[config.mk]
export PLATFORM = asap7
export DESIGN_NAME = sseg_scan_ctrl
export DESIGN_NICKNAME = d
export VERILOG_FILES = /design/src/rtl/sseg_scan_ctrl_pkg.sv /design/src/rtl/sseg_scan_ctrl_hex.sv /design/src/rtl/sseg_scan_ctrl.sv
export SDC_FILE = /design/constraint.sdc
export NUM_CORES = 1
export LEC_CHECK = 0
export BUFFER_PORTS_ARGS = -buffer_cell BUFx2_ASAP7_75t_R
export CORE_MARGIN = 2
export CORE_UTILIZATION = 35
export CORNER = TC
export DETAILED_ROUTE_END_ITERATION = 6
export GPL_TIMING_DRIVEN = 0
export PLACE_DENSITY_LB_ADDON = 0.05
export SLEW_MARGIN = 20
export SYNTH_ARGS = -nofsm -noshare
export SYNTH_HDL_FRONTEND = slang
export SYNTH_SLANG_ARGS = --single-unit
[constraint.sdc]
# times in ps, capacitances in fF
create_clock -name clk -period 300 [get_ports clk]
set_clock_uncertainty 10 [all_clocks]
set_input_delay 30 -clock clk [delete_from_list [all_inputs] [get_ports clk]]
set_output_delay 30 -clock clk [all_outputs]
set_load 2 [all_outputs]
[src/rtl/sseg_scan_ctrl_pkg.sv]
// Shared constants and payload types for the seven-segment scan controller.
package sseg_scan_ctrl_pkg;

    localparam int unsigned NUM_DIGITS = 4;
    localparam int unsigned DIGIT_W    = $clog2(NUM_DIGITS);
    localparam int unsigned NIBBLE_W   = 4;
    localparam int unsigned VALUE_W    = NUM_DIGITS * NIBBLE_W;
    localparam int unsigned SEG_W      = 7;

    // Active-low "everything dark" patterns.
    localparam logic [SEG_W-1:0]      SEG_OFF = 7'h7F;
    localparam logic [NUM_DIGITS-1:0] AN_OFF  = 4'hF;

    // Defaults for a 100 MHz clock: 1 kHz per digit slot, 10 us dead time.
    localparam int unsigned DEFAULT_SCAN_DIV  = 100000;
    localparam int unsigned DEFAULT_BLANK_CYC = 1000;

    // One display word: four hex nibbles plus per-digit decimal points.
    typedef struct packed {
        logic [VALUE_W-1:0]    value;
        logic [NUM_DIGITS-1:0] dp;
    } disp_word_t;

endpackage

[src/rtl/sseg_scan_ctrl_hex.sv]
// Combinational hex-to-seven-segment decoder, active-low, seg_c[0]=a .. seg_c[6]=g.
module seven_seg_hex
    import sseg_scan_ctrl_pkg::*;
(
    input  logic [NIBBLE_W-1:0] hex,
    output logic [SEG_W-1:0]    seg_c
);

    // Glyph lookup for 0-9, A, b, C, d, E, F.
    always_comb begin
        seg_c = SEG_OFF;
        case (hex)
            4'h0: seg_c = 7'h40;
            4'h1: seg_c = 7'h79;
            4'h2: seg_c = 7'h24;
            4'h3: seg_c = 7'h30;
            4'h4: seg_c = 7'h19;
            4'h5: seg_c = 7'h12;
            4'h6: seg_c = 7'h02;
            4'h7: seg_c = 7'h78;
            4'h8: seg_c = 7'h00;
            4'h9: seg_c = 7'h10;
            4'hA: seg_c = 7'h08;
            4'hB: seg_c = 7'h03;
            4'hC: seg_c = 7'h46;
            4'hD: seg_c = 7'h21;
            4'hE: seg_c = 7'h06;
            4'hF: seg_c = 7'h0E;
            default: seg_c = SEG_OFF;
        endcase
    end

endmodule

[src/rtl/sseg_scan_ctrl.sv]
// Time-multiplexed 4-digit seven-segment scan controller with a
// double-buffered load port so a displayed value never tears mid-frame.
module sseg_scan_ctrl
    import sseg_scan_ctrl_pkg::*;
#(
    parameter int unsigned SCAN_DIV  = DEFAULT_SCAN_DIV,
    parameter int unsigned BLANK_CYC = DEFAULT_BLANK_CYC
) (
    input  logic                  clk,
    input  logic                  reset_n,
    input  logic                  load_valid,
    output logic                  load_ready,
    input  logic [VALUE_W-1:0]    load_value,
    input  logic [NUM_DIGITS-1:0] load_dp,
    input  logic [NUM_DIGITS-1:0] blank_i,
    input  logic                  lz_suppress,
    output logic [SEG_W-1:0]      seg,
    output logic [NUM_DIGITS-1:0] an,
    output logic                  dp,
    output logic                  frame_start
);

    localparam int unsigned CNT_W = $clog2(SCAN_DIV);

    logic [CNT_W-1:0]   cnt;
    logic [DIGIT_W-1:0] d;
    disp_word_t         shadow;
    disp_word_t         active;
    logic               pending;

    logic                slot_wrap_c;
    logic                frame_wrap_c;
    logic                load_fire_c;
    logic [NIBBLE_W-1:0] nibble_c;
    logic                upper_zero_c;
    logic                digit_on_c;
    logic [SEG_W-1:0]    hex_seg_c;

    assign slot_wrap_c  = (cnt == CNT_W'(SCAN_DIV - 1));
    assign frame_wrap_c = slot_wrap_c && (d == DIGIT_W'(NUM_DIGITS - 1));
    assign load_ready   = !pending;
    assign load_fire_c  = load_valid && !pending;

    // Select the current digit's nibble and detect whether it and all higher nibbles are zero.
    always_comb begin
        nibble_c     = '0;
        upper_zero_c = 1'b1;
        for (int unsigned i = 0; i < NUM_DIGITS; i++) begin
            if (DIGIT_W'(i) == d) begin
                nibble_c = active.value[i*NIBBLE_W +: NIBBLE_W];
            end
            if ((DIGIT_W'(i) >= d) && (active.value[i*NIBBLE_W +: NIBBLE_W] != '0)) begin
                upper_zero_c = 1'b0;
            end
        end
    end

    // A digit lights outside the dead time unless masked or suppressed as a leading zero.
    always_comb begin
        digit_on_c = (cnt >= CNT_W'(BLANK_CYC))
                     && !blank_i[d]
                     && !(lz_suppress && (d != '0) && upper_zero_c);
    end

    seven_seg_hex u_hex (
        .hex   (nibble_c),
        .seg_c (hex_seg_c)
    );

    // Slot counter and digit index; the digit advances on every slot wrap.
    always_ff @(posedge clk or negedge reset_n) begin
        if (!reset_n) begin
            cnt <= '0;
            d   <= '0;
        end else if (slot_wrap_c) begin
            cnt <= '0;
            d   <= frame_wrap_c ? '0 : d + DIGIT_W'(1);
        end else begin
            cnt <= cnt + CNT_W'(1);
        end
    end

    // Double buffer: shadow takes loads, active is swapped in only on the frame wrap.
    always_ff @(posedge clk or negedge reset_n) begin
        if (!reset_n) begin
            shadow  <= '0;
            active  <= '0;
            pending <= 1'b0;
        end else if (frame_wrap_c && pending) begin
            active  <= shadow;
            pending <= 1'b0;
        end else if (load_fire_c) begin
            shadow.value <= load_value;
            shadow.dp    <= load_dp;
            pending      <= 1'b1;
        end
    end

    // Registered pin drive, one cycle behind the counter and active buffer.
    always_ff @(posedge clk or negedge reset_n) begin
        if (!reset_n) begin
            an          <= AN_OFF;
            seg         <= SEG_OFF;
            dp          <= 1'b1;
            frame_start <= 1'b0;
        end else begin
            frame_start <= (cnt == '0) && (d == '0);
            if (digit_on_c) begin
                an  <= ~(NUM_DIGITS'(1) << d);
                seg <= hex_seg_c;
                dp  <= ~active.dp[d];
            end else begin
                an  <= AN_OFF;
                seg <= SEG_OFF;
                dp  <= 1'b1;
            end
        end
    end

endmodule
* Word level (Yosys, flattened, before mapping)
Memory sizes are Yosys's and may differ from the RTL's.
Index checks and enable logic that the tools add are counted.
W data, S select, Z words.
** Word-level totals
- Flip-flop bits (word level) :: 73
- Output and inout bits :: 14
- Bits in read-only memories :: 112
- Memories :: 1
** Memories
- (no name shown) :: depth 16, width 7, rd ports 1, clocked after memory_dff 0, wr ports 0, RTL line sseg_scan_ctrl_hex.sv:12 : case (hex)
** Cells by class
- Bitwise gates (word level) :: 3
- Order comparisons :: 5
- Add/subtract/negate cells :: 2
- Eq/ne operators :: 5
- Mux-type cells :: 19
- Reductions and logical operators :: 23
- Shift-type cells :: 1
** Operators by type and width (number)
- $mux W4 :: 5
- $add A17 B1 Y17 const B :: 1
- $eq A17 B17 Y1 const B :: 1
- $ge A17 B10 Y1 const B :: 1
- $logic_not A17 Y1 :: 1
- $mux W17 :: 1
- $reduce_bool A4 Y1 :: 4
- $logic_and A1 B1 Y1 :: 11
- $mux W1 :: 9
- $mux W7 :: 1
- $bmux W1 S2 :: 2
- $eq A2 B2 Y1 const A :: 2
- $ge A1 B2 Y1 const A :: 2
- $not A4 Y4 :: 1
- $reduce_bool A2 Y1 :: 2
- $shl A1 B2 Y4 const A :: 1
- $logic_not A1 Y1 :: 3
- $lt A2 B3 Y1 const B :: 1
- $add A2 B1 Y2 const B :: 1
- $eq A1 B2 Y1 const A :: 1
- $eq A2 B2 Y1 const B :: 1
- $ge A2 B2 Y1 const A :: 1
- $logic_not A2 Y1 :: 1
- $mux W2 :: 1
- 2 further kinds :: 3

* Longest topological paths before layout
Gate-level depths: netlist of the first run.
- Depth after elaboration :: 10
- Gate-level depth with buffers :: 8
- Depth with buffers taken out :: 5

* By module
From an unflattened synthesis of the first run, not the netlist that was laid out.
** Unflattened totals
- Cells, all modules :: 331
- Area total of the unflattened synthesis :: 52.226 µm²
** Modules (own cells, without submodules)
- sseg_scan_ctrl :: cells an instance 299, times used 1, area each 49.076 µm²
- seven_seg_hex :: cells an instance 32, times used 1, area each 3.149 µm²

* Worst setup path before layout of the first run
Ideal clock, no wire load.
- Kind :: register to register
- Start point :: register cnt[0]
- End point :: register cnt[16]
- Data required time :: 281.5 ps
- Period minus slack after synthesis :: 306.6 ps
- Setup time :: 8.5 ps
- Data arrival time :: 288.2 ps
- Setup slack :: -6.6 ps
- Cell stages (with the launch flop) :: 7
- Cell sequence :: DFFASRHQNx1 > OR5x1 > BUFx6f > OR4x2 > OR4x1 > AND3x1 > AO21x2
** On the way
- Cells in the longest elaborated chain, start to end :: 2
** RTL lines
- start, declared :: RTL line sseg_scan_ctrl.sv:25 : logic [CNT_W-1:0] cnt;
- start signal, assigned :: RTL line sseg_scan_ctrl.sv:79 : cnt <= cnt + CNT_W'(1);
- $add A17 B1 Y17 or $eq A17 B17 Y1 (tied branches) :: RTL line sseg_scan_ctrl.sv:79, sseg_scan_ctrl.sv:39
- $mux W17 (*) :: RTL line sseg_scan_ctrl.sv:75 : end else if (slot_wrap_c) begin
Mark *: on every way between the ends. The rest lies on a longest branch, timed or not.
A chain may end at the register's enable or synchronous reset.

* Final worst setup path of the first run
- Start point :: register cnt[4]
- End point :: register active[10] (netlist bit)
** On the way
- Cells in the longest elaborated chain, start to end :: 3
** RTL lines
- $eq A17 B17 Y1 :: RTL line sseg_scan_ctrl.sv:39 : assign slot_wrap_c = (cnt == CNT_W'(SCAN_DIV - 1));
- $logic_and A1 B1 Y1 :: RTL line sseg_scan_ctrl.sv:40 : assign frame_wrap_c = slot_wrap_c && (d == DIGIT_W'(NUM_DIGITS - 1));
- $logic_and A1 B1 Y1 :: RTL line sseg_scan_ctrl.sv:89 : end else if (frame_wrap_c && pending) begin
- end signal, assigned :: RTL line sseg_scan_ctrl.sv:90 : active <= shadow;
- end, declared :: RTL line sseg_scan_ctrl.sv:28 : disp_word_t active;
Every way passes these cells.

==> flow_metrics.env, run 1 <==
export IMPL_routedWlPerCell_um=1.71
export IMPL_wirelength_mm=1.05
export IMPL_cts_buffer_depth=2
export IMPL_final_hold_viol_count=0
export IMPL_period_minus_slack_ps=300
export IMPL_relSlewSlack=0.816
export IMPL_synth_area_um2=53.4
export IMPL_maxSlewViolCount=0
export IMPL_die_area_um2=268
export IMPL_grt_use_total=0.0493
export IMPL_synth_area_top_cells="DFFASRHQNx1 52%, AND2x2 6.9%, AO211x2 4.8%, AO21x1 4.6%, AOI21x1 4.4%"
export IMPL_drt_first_pass_iters=4
export IMPL_path_cells="OR5x1, BUFx6f, OR5x2, BUFx6f, AND2x2, AOI21x1"
export IMPL_cp_common_cell="BUFx6f"
export IMPL_ios=42
export IMPL_worstSetupPathType="reg -> reg"
export IMPL_cts_buffers=9
export IMPL_cts_tree="done"
export IMPL_critical_path_max_stage_delay_ps=71
export IMPL_wl_m3_um=493
export IMPL_worst_slew_pin_slew_ps=58.8
export IMPL_m4WireLength_um=68
export IMPL_rsz0062_at_grt="true"
export IMPL_vdd_drop_max_mv=2.49
export IMPL_fp_dieH_um=16.4
export IMPL_m2Wirelength_um=461
export IMPL_yosysSeqAreaShare=0.518
export IMPL_dp_hpwl_um=739
export IMPL_antenna_cells=0
export IMPL_die_x_um=16.4
export IMPL_failed_checks="setup timing"
export IMPL_endpoint_kind="register"
export IMPL_yosys_warnings=1
export IMPL_max_cap_violations=0
export IMPL_initial_core_util=0.359
export IMPL_fin_util=0.479
export IMPL_synth_top_cell_area_share=0.518
export IMPL_vias=3585
export IMPL_drc_errors=0
export IMPL_min_path_type="in -> reg"
export IMPL_syn_inst=326
export IMPL_required_ps=335
export IMPL_setup_viol=2
export IMPL_fillCellCount=808
export IMPL_synth_avg_cell_area_um2=0.164
export IMPL_drive_gt1_frac=0.442
export IMPL_yosysUniqueCellTypes=36
export IMPL_port_buffers=41
export IMPL_period_share=1.00
export IMPL_crit_path_top_delay_cell="OR5x2"
export IMPL_grt_pass1_vias=3323
export IMPL_leakage_nw=62.4
export IMPL_power_density_nw_per_um2=6420
export IMPL_via_per_inst=5.83
export IMPL_grt_pass1_wl_mm=1.69
export IMPL_path_max_fanout=5
export IMPL_worstSkewPairLatency_ps=63
export IMPL_crit_family="simple AND/OR/NAND/NOR gates"
export IMPL_critPathArrivalTime_ps=335
export IMPL_cts_root_buf="BUFx4"
export IMPL_cts_max_level=3
export IMPL_dpl_worst_slack_ps=-27.6
export IMPL_ant_nets=0
export IMPL_startpoint_type="register"
export IMPL_rows=45
export IMPL_finalWorstSetupSlack_ps=-0.223
export IMPL_finalNetCount=548
export IMPL_cts_clk_slew_worst_paths_ps=23
export IMPL_yosysTopAreaCell="DFFASRHQNx1"
export IMPL_gp_routability_congestion=0.519
export IMPL_p_total_uw=457
export IMPL_clock_sinks=73
export IMPL_grt_max_degree=35
export IMPL_outcome="complete, but fails checks"
export IMPL_ys_seq_elements=73
export IMPL_crit_buf_inv=2
export IMPL_initialDrtViolationCount=67
export IMPL_max_clock_freq_mhz=3330
export IMPL_syn_to_final_growth_pct=33.4
export IMPL_overflow=0
export IMPL_core_um2=149
-- repair_timing --
action,in CTS,in global routing
cloned,2,2
endpoints found under the setup margin,29,26
hold buffers,45,0
resized for setup,15,19
endpoints found under the hold margin,94,0
setup buffers,12,7
pin swaps,3,0
-- routing by layer --
layer	vias to the layer above	share of wire	GRT usage
M1	1437	-	-
M2	2002	0.44	0.117
M3	120	0.47	0.0914
M4	26	0.065	0.0155
M5	0	0.027	0.0187
M6	0	0	0
M7	-	0	0
-- final cells by class --
type,instances,area (um^2),share of cell area
Clock buffer,14,1.49,0.0209
Timing Repair Buffer,111,9.10,0.128
Inverter,23,1.02,0.0143
Buffer,17,1.97,0.0276
Clock inverter,2,0.146,0.00204
Tap cell,90,2.62,0.0368
Multi-Input combinational cell,212,24.1,0.338
Sequential cell,73,27.7,0.388
Tie cell,73,3.19,0.0448
-- metrics by stage --
step | cells | cell area (um^2) | hold WS [ps] | setup TNS, ps
after detailed placement | 531 | 62.9 | 26.9 | -522
after global routing | 615 | 71.3 | 3.90 | -120
after global placement | 529 | 62.2 | 44.6 | -516
final | 615 | 71.3 | 7.23 | -0.327
after floorplan | 398 | 56.6 | -6.67 | -9.45
after CTS | 606 | 69.5 | 5.51 | 0
-- synth_stat cells, drive strengths merged --
master and instances:
OR3 11, AND4 5, XOR2 8, AND2 42, XNOR2 3, NAND2 7, OR5 2, OA211 7
OA21 4, AO33 1, OR2 5, AOI22 2, AO22 1, AND5 3, AO221 3, AND3 8
AOI211 5, AO21 29, NOR2 22, BUF 17, INV 23, OR4 7, DFFASRHQN 73, MAJ 1
OAI21 5, AO211 11, TIEHI 1, AOI21 20
-- kinds of logic (layout without fill, tap and decap cells) --
logic type / Yosys count / after routing / share of synthesized area
flops: 73 / 73 / 0.518
other cells: 1 / 73 / 0.000819
compound gates: 88 / 88 / 0.208
fa+ha+maj: 1 / 1 / 0.00246
buf+inv: 40 / 167 / 0.0469
xor+xnor: 11 / 11 / 0.0330
simple gates: 112 / 112 / 0.190
-- tightest hold or removal path, delay by kind of cell --
kind / cells / cell delay (ps)
buffers and inverters: 3 / 48
AOI/OAI and AO/OA: 1 / 19
-- registers in the layout, summed over array words and instances (netlist names) --
register,flops
cnt,17
active,20
d,2
seg,7
an,4
shadow,20
pending,1
dp,1
frame_start,1
-- path summary, 6_finish.rpt --
check | start | to | slack (ps) | depth (start not counted)
hold reg to reg | shadow[17] | active[17] | 47 | 1
hold / removal | load_dp[2] | shadow[2] | 7 | 4
max in group asynchronous | reset_n | dp | 194 | 5
setup / recovery | cnt[4] | active[10] | -0.2 | 6
setup reg to reg | cnt[4] | active[10] | -0.2 | 6
min in group asynchronous | reset_n | seg[1] | 7 | 4
-- cells in the final DEF (no fill, tap or decap), drive strengths merged --
cell type  netlist  routed
OA21             4       4
AO21            29      29
XOR2             8       8
BUF             17     142
OA211            7       7
OR5              2       2
AOI211           5       5
AO211           11      11
MAJ              1       1
AO22             1       1
OR2              5       5
NAND2            7       7
OR4              7       7
NOR2            22      22
AOI22            2       2
AOI21           20      20
TIEHI            1      73
AO33             1       1
XNOR2            3       3
OR3             11      11
INV             23      25
DFFASRHQN       73      73
AND4             5       5
AND3             8       8
AO221            3       3
OAI21            5       5
AND5             3       3
AND2            42      42
-- power by group --
part,internal (mW),switching (mW)
logic,0.0269,0.0224
clock network,0.0884,0.0988
registers,0.210,0.0105
No activity file was read; power rests on OpenSTA's default activity.
==> run 2, diff against run 1 <==
SYNTH_HIERARCHICAL = 1   (was default)
SYNTH_MINIMUM_KEEP_SIZE = 0   (was default)
==> run 2 against run 1 <==
Effect of this change: flip-flop and latch count is the same; register-to-register slack got worse by 26 ps; clock-buffer cell count down 1; the flow still finishes with violations (setup timing); die area fell by 1.7%; final cell count up 2.9%; highest routed layer unchanged; wire length down 0.29%; critical path type unchanged; sequential power about the same; via count up 4.2%.
==> flow_metrics.env, run 2 <==
export IMPL_outcome="complete, but fails checks"
export IMPL_failed_checks="setup timing"
export IMPL_synth_top_cell_area_share=0.530
export IMPL_grt_pass1_wl_mm=1.70
export IMPL_endpoint_kind="register"
export IMPL_mostFrequentLayoutCells="100 x BUFx2, 73 x DFFASRHQNx1, 73 x TIEHIx1"
export IMPL_synth_area_um2=52.2
export IMPL_final_cells=633
export IMPL_syn_to_final_growth_pct=35.6
export IMPL_yosysUniqueCellTypes=35
export IMPL_fp_dieH_um=16.2
export IMPL_vias=3736
export IMPL_grt_pass1_vias=3458
export IMPL_path_max_fanout=7
export IMPL_cts_max_level=3
export IMPL_rr_endpoint="seg[5]"
export IMPL_drt_first_pass_iters=4
export IMPL_worstSetupPathType="reg -> reg"
export IMPL_initialDrtViolationCount=66
export IMPL_synth_most_common_cell="DFFASRHQNx1"
export IMPL_crit_family="simple AND/OR/NAND/NOR gates"
export IMPL_crit_buf_inv=4
export IMPL_fillCellCount=799
export IMPL_worst_slew_pin_slew_ps=62.6
export IMPL_critPathArrivalTime_ps=373
export IMPL_cts_clk_slew_worst_paths_ps=23
export IMPL_final_common_cell="BUFx2"
export IMPL_dpl_worst_slack_ps=-43.2
export IMPL_holdWs_ps=6.05
export IMPL_die_area_um2=263
export IMPL_core_um2=144
export IMPL_final_hold_viol_count=0
export IMPL_crit_path_top_delay_cell="DFFASRHQNx1"
export IMPL_cts_buffer_depth=2
export IMPL_period_share=1.09
export IMPL_fin_tns_setup_ps=-152
export IMPL_multi_input_area_um2=22.0
export IMPL_max_cap_violations=0
export IMPL_syn_inst=331
export IMPL_cts_root_buf="BUFx4"
export IMPL_vdd_drop_max_mv=2.17
export IMPL_reg2reg_depth=11
export IMPL_synth_adder_area_share=0.00251
export IMPL_routedWlPerCell_um=1.66
export IMPL_regToRegSetupSlack_ps=-26
export IMPL_drc_errors=0
export IMPL_top_regs="active: 20 flops, shadow: 20 flops, cnt: 17 flops"
export IMPL_async_reset_ff_frac=1.00
export IMPL_synth_compound_area_frac=0.170
export IMPL_startpoint_type="register"
export IMPL_wirelength_mm=1.05
export IMPL_grt_max_degree=36
export IMPL_required_ps=347
export IMPL_ant_nets=0
export IMPL_relSlewSlack=0.804
export IMPL_finalNetCount=568
export IMPL_path_cells="BUFx6f, BUFx4, OR2x2, OAI21x1, AO21x1, BUFx6f, INVx2, AND2x4, AND3x1, AO21x1, OR5x1"
export IMPL_ios=42
export IMPL_cts_tree="done"
export IMPL_min_path_type="in -> async"
export IMPL_rr_startpoint="d[0]"
export IMPL_power_density_nw_per_um2=6650
export IMPL_grt_use_total=0.0497
export IMPL_post_dp_cell_area_um2=62.0
export IMPL_yosys_area_share_xor_xnor=0.0307
export IMPL_finalWorstSetupSlack_ps=-26.4
export IMPL_period_minus_slack_ps=326
export IMPL_via_per_inst=5.90
export IMPL_yosys_area_share_simple=0.213
export IMPL_die_x_um=16.2
export IMPL_setup_viol=7
export IMPL_cts_buffers=9
export IMPL_overflow=0
export IMPL_worstSkewPairLatency_ps=64
export IMPL_fin_util=0.491
export IMPL_ys_top_cells_by_count="73 x DFFASRHQNx1, 31 x AND3x1, 31 x AO21x1"
export IMPL_regArea_um2=27.7
export IMPL_yosys_warnings=33
export IMPL_synth_comb_area_leader="simple AND/OR/NAND/NOR gates"
export IMPL_maxSlewViolCount=0
export IMPL_p_total_uw=471
export IMPL_fin_area_um2=70.8
export IMPL_port_buffers=41
export IMPL_ys_seq_elements=73
export IMPL_max_clock_freq_mhz=3060
export IMPL_initial_core_util=0.362
export IMPL_dp_cells=534
export IMPL_yosysSeqAreaShare=0.530
export IMPL_synth_area_top_cells="DFFASRHQNx1 53%, AND3x1 5.2%, AO21x1 5.2%, AOI21x1 4.9%, NOR2x1 4.5%"
export IMPL_leakage_nw=62.3
export IMPL_dp_hpwl_um=741
export IMPL_critical_path_max_stage_delay_ps=67
export IMPL_rows=44
export IMPL_cp_num_cells=11
export IMPL_drive_gt1_frac=0.398
export IMPL_gp_routability_congestion=0.546
export IMPL_yosysTopAreaCell="DFFASRHQNx1"
export IMPL_antenna_cells=0
export IMPL_synth_avg_cell_area_um2=0.158
export IMPL_clock_sinks=73
export IMPL_rsz0062_at_grt="true"
export IMPL_synth_flop_cell="DFFASRHQNx1"
## run 2: cell count changes after synthesis, sizes merged, moves of 5 or more
cell    delta
AND2      -27
AND3      +23
AO211     -11
AOI211     -5
NOR2       +5
OAI21      +5
OR5       +11
## run 2: power by group
part / switching (mW) / total, mW / internal (mW)
Clock: 0.103 / 0.203 / 0.101
Combinational: 0.0225 / 0.0494 / 0.0268
Sequential: 0.00802 / 0.218 / 0.210
Total: 0.133 / 0.471 / 0.338
## run 2: worst max-delay path by stage
stage / to / startpoint / slack (ps)
final: seg[5] / d[0] / -26
after global placement: seg[0] / d[0] / -42
after global routing: seg[0] / d[0] / -35
after CTS: seg[0] / d[0] / -28
after detailed placement: seg[4] / d[0] / -43
after floorplan: seg[0] / d[0] / -28
## run 2: cell type report
| type | count | share of cell area |
|---|---|---|
| repair buffers | 126 | 0.145 |
| well taps | 88 | 0.0362 |
| multi-input cells | 212 | 0.310 |
| tie cells | 73 | 0.0451 |
| clock inverters | 3 | 0.00350 |
| plain buffers | 19 | 0.0294 |
| flip-flops and latches | 73 | 0.391 |
| clock buffers | 13 | 0.0222 |
| inverters | 26 | 0.0175 |
## run 2: worst reg2reg max path, stage by stage, from the launching register on
cell	delay [ps]
DFFASRHQNx1	67
BUFx6f	28
BUFx4	31
OR2x2	25
OAI21x1	8
AO21x1	24
BUFx6f	20
INVx2	10
AND2x4	21
AND3x1	17
AO21x1	21
OR5x1	37
## run 2: per-layer routing
layer	routed length, um	vias up	track usage
M6	0	0	0
M5	29	0	0.0191
M2	470	2109	0.115
M3	492	108	0.0936
M4	57	19	0.0155
M1	-	1500	-
M7	0	-	0
## run 2: cells by family (layout without fill, tap and decap cells)
group           Yosys count  count (layout)
simple gates            119             119
buf+inv                  45             187
other cells               1              73
xor+xnor                 10              10
fa+ha+maj                 1               1
flops                    73              73
compound gates           82              82
## run 2: what timing repair did
item | 4_1_cts | 5_1_grt
hold endpoints to repair | 96 | 0
setup buffers | 18 | 16
hold buffers | 47 | 0
cloned | 1 | 1
resized for setup | 5 | 5
endpoints found under the setup margin | 31 | 22
pin swaps | 3 | 3
==> run 3, diff against run 2 <==
CELL_PAD_IN_SITES_DETAIL_PLACEMENT = 0   (was default)
CELL_PAD_IN_SITES_GLOBAL_PLACEMENT = 1   (was default)
==> run 3 against run 2 <==
Effect of this change: the flow still finishes with violations (setup timing); clock-buffer cell count shrank 1; sequential power is essentially flat; flip-flop and latch count is the same; sequential share of layout area grew 0.64 points; critical path type unchanged.
==> flow_metrics.env, run 3 (same netlist as run 2, synthesis figures left out) <==
export IMPL_dp_hpwl_um=748
export IMPL_final_common_cell="BUFx2"
export IMPL_clock_sinks=73
export IMPL_holdWs_ps=7.33
export IMPL_cts_max_level=3
export IMPL_port_buffers=41
export IMPL_die_x_um=16.2
export IMPL_maxSlewViolCount=0
export IMPL_hold_path_depth=4
export IMPL_grt_max_degree=36
export IMPL_top_regs="active: 20 flops, shadow: 20 flops, cnt: 17 flops"
export IMPL_power_density_nw_per_um2=6220
export IMPL_max_clock_freq_mhz=3100
export IMPL_combPwrFrac=0.114
export IMPL_wirelength_mm=1.05
export IMPL_critical_path_max_stage_delay_ps=66
export IMPL_min_path_type="in -> reg"
export IMPL_netSwitchingPower_uw=128
export IMPL_rows=44
export IMPL_initial_core_util=0.362
export IMPL_post_dp_cell_area_um2=62.0
export IMPL_final_cells=624
export IMPL_routedWlPerCell_um=1.69
export IMPL_core_um2=144
export IMPL_grt_pass1_vias=3553
export IMPL_rr_startpoint="d[0]"
export IMPL_worstSetupPathType="reg -> reg"
export IMPL_cts_clk_slew_worst_paths_ps=23
export IMPL_rsz0062_at_grt="true"
export IMPL_cts_root_buf="BUFx4"
export IMPL_pwr_share_seq=0.504
export IMPL_p_total_uw=434
export IMPL_setup_viol=7
export IMPL_rr_endpoint="seg[0]"
export IMPL_path_max_fanout=7
export IMPL_period_share=1.08
export IMPL_p_int_uw=305
export IMPL_reg2reg_depth=10
export IMPL_path_cells="BUFx6f, BUFx6f, NAND2x1, OA211x2, AO21x2, BUFx3, NOR2x1, AO32x1, AO21x2, OR5x1"
export IMPL_finalWorstSetupSlack_ps=-23.0
export IMPL_min_to="shadow[3]"
export IMPL_via_per_inst=5.95
export IMPL_cts_tree="done"
export IMPL_required_ps=347
export IMPL_syn_to_final_growth_pct=33.5
export IMPL_fp_dieH_um=16.2
export IMPL_finalNetCount=560
export IMPL_dpl_worst_slack_ps=-43.9
export IMPL_ant_nets=0
export IMPL_crit_path_top_delay_cell="DFFASRHQNx1"
export IMPL_fin_area_um2=69.7
export IMPL_regToRegSetupSlack_ps=-23
export IMPL_period_minus_slack_ps=323
export IMPL_min_from="load_dp[3]"
export IMPL_ios=42
export IMPL_overflow=0
export IMPL_grt_pass1_wl_mm=1.74
export IMPL_mostFrequentLayoutCells="101 x BUFx2, 73 x DFFASRHQNx1, 73 x TIEHIx1"
export IMPL_vias=3711
export IMPL_worst_slew_pin_slew_ps=62.6
export IMPL_drive_gt1_frac=0.388
export IMPL_antenna_cells=0
export IMPL_startpoint_type="register"
export IMPL_worstSkewPairLatency_ps=63
export IMPL_drt_first_pass_iters=4
export IMPL_outcome="complete, but fails checks"
export IMPL_grt_use_total=0.0510
export IMPL_dp_cells=534
export IMPL_failed_checks="setup timing"
export IMPL_vdd_drop_max_mv=1.63
export IMPL_initialDrtViolationCount=99
export IMPL_drc_errors=0
export IMPL_clkPwrFrac=0.382
export IMPL_cts_buffer_depth=2
export IMPL_gp_routability_congestion=0.526
export IMPL_critPathArrivalTime_ps=370
export IMPL_cts_buffers=9
export IMPL_relSlewSlack=0.804
export IMPL_p_sw_frac=0.296
export IMPL_final_hold_viol_count=0
export IMPL_die_area_um2=263
export IMPL_endpoint_kind="register"
export IMPL_max_cap_violations=0
export IMPL_leakage_nw=60.0
run 3: power groups by stage:
stage	Clock (mW)	Sequential, mW	Combinational [mW]
CTS	0.170	0.219	0.0492
detailed placement	0	0.225	0.0390
floorplan	0	0.224	0.0232
global route	0.180	0.219	0.0530
finish	0.166	0.218	0.0494
global placement	0	0.225	0.0360
run 3: critical path, delay by kind of cell (launching register included):
kind / cells / cell delay, ps
simple gates: 3 / 57
flops: 1 / 66
buf+inv: 3 / 72
compound gates: 4 / 109
run 3: worst max-delay path by stage:
stage / startpoint / to / slack [ps] / cells after the start
CTS: d[0] / seg[0] / -24 / 10
global route: d[0] / seg[0] / -33 / 10
global placement: d[0] / seg[0] / -42 / 10
finish: d[0] / seg[0] / -23 / 10
detailed placement: d[0] / seg[4] / -44 / 10
floorplan: d[0] / seg[0] / -28 / 10
run 3: timing repair:
action                                  in CTS  in global routing
pin swaps                                    3                 12
hold buffers                                47                  1
gates resized for setup                      8                  4
endpoints found under the setup margin      32                 31
gates cloned                                 2                  0
endpoints found under the hold margin       96                  4
setup buffers                               20                  5
run 3: layer usage:
metal / wire length, um / track usage
M7: 0 / 0
M2: 456 / 0.114
M4: 54 / 0.0158
M5: 27 / 0.0177
M3: 514 / 0.101
M6: 0 / 0
run 3: per-stage QoR:
step | utilization | setup TNS [ps]
2_1_floorplan | - | -152
3_3_place_gp | 0.425 | -570
5_1_grt | 0.483 | -191
3_5_place_dp | 0.430 | -568
4_1_cts | 0.478 | -133
6_report | 0.483 | -133
run 3: area by class of cell:
class	count	area [um^2]
buffer	19	2.06
inverter	26	1.25
clock inverter	3	0.219
timing repair buffer	118	9.64
tap	88	2.57
tie	73	3.19
fill	784	74.6
multi-input combinational	212	22.0
sequential	73	27.7
clock buffer	12	1.14
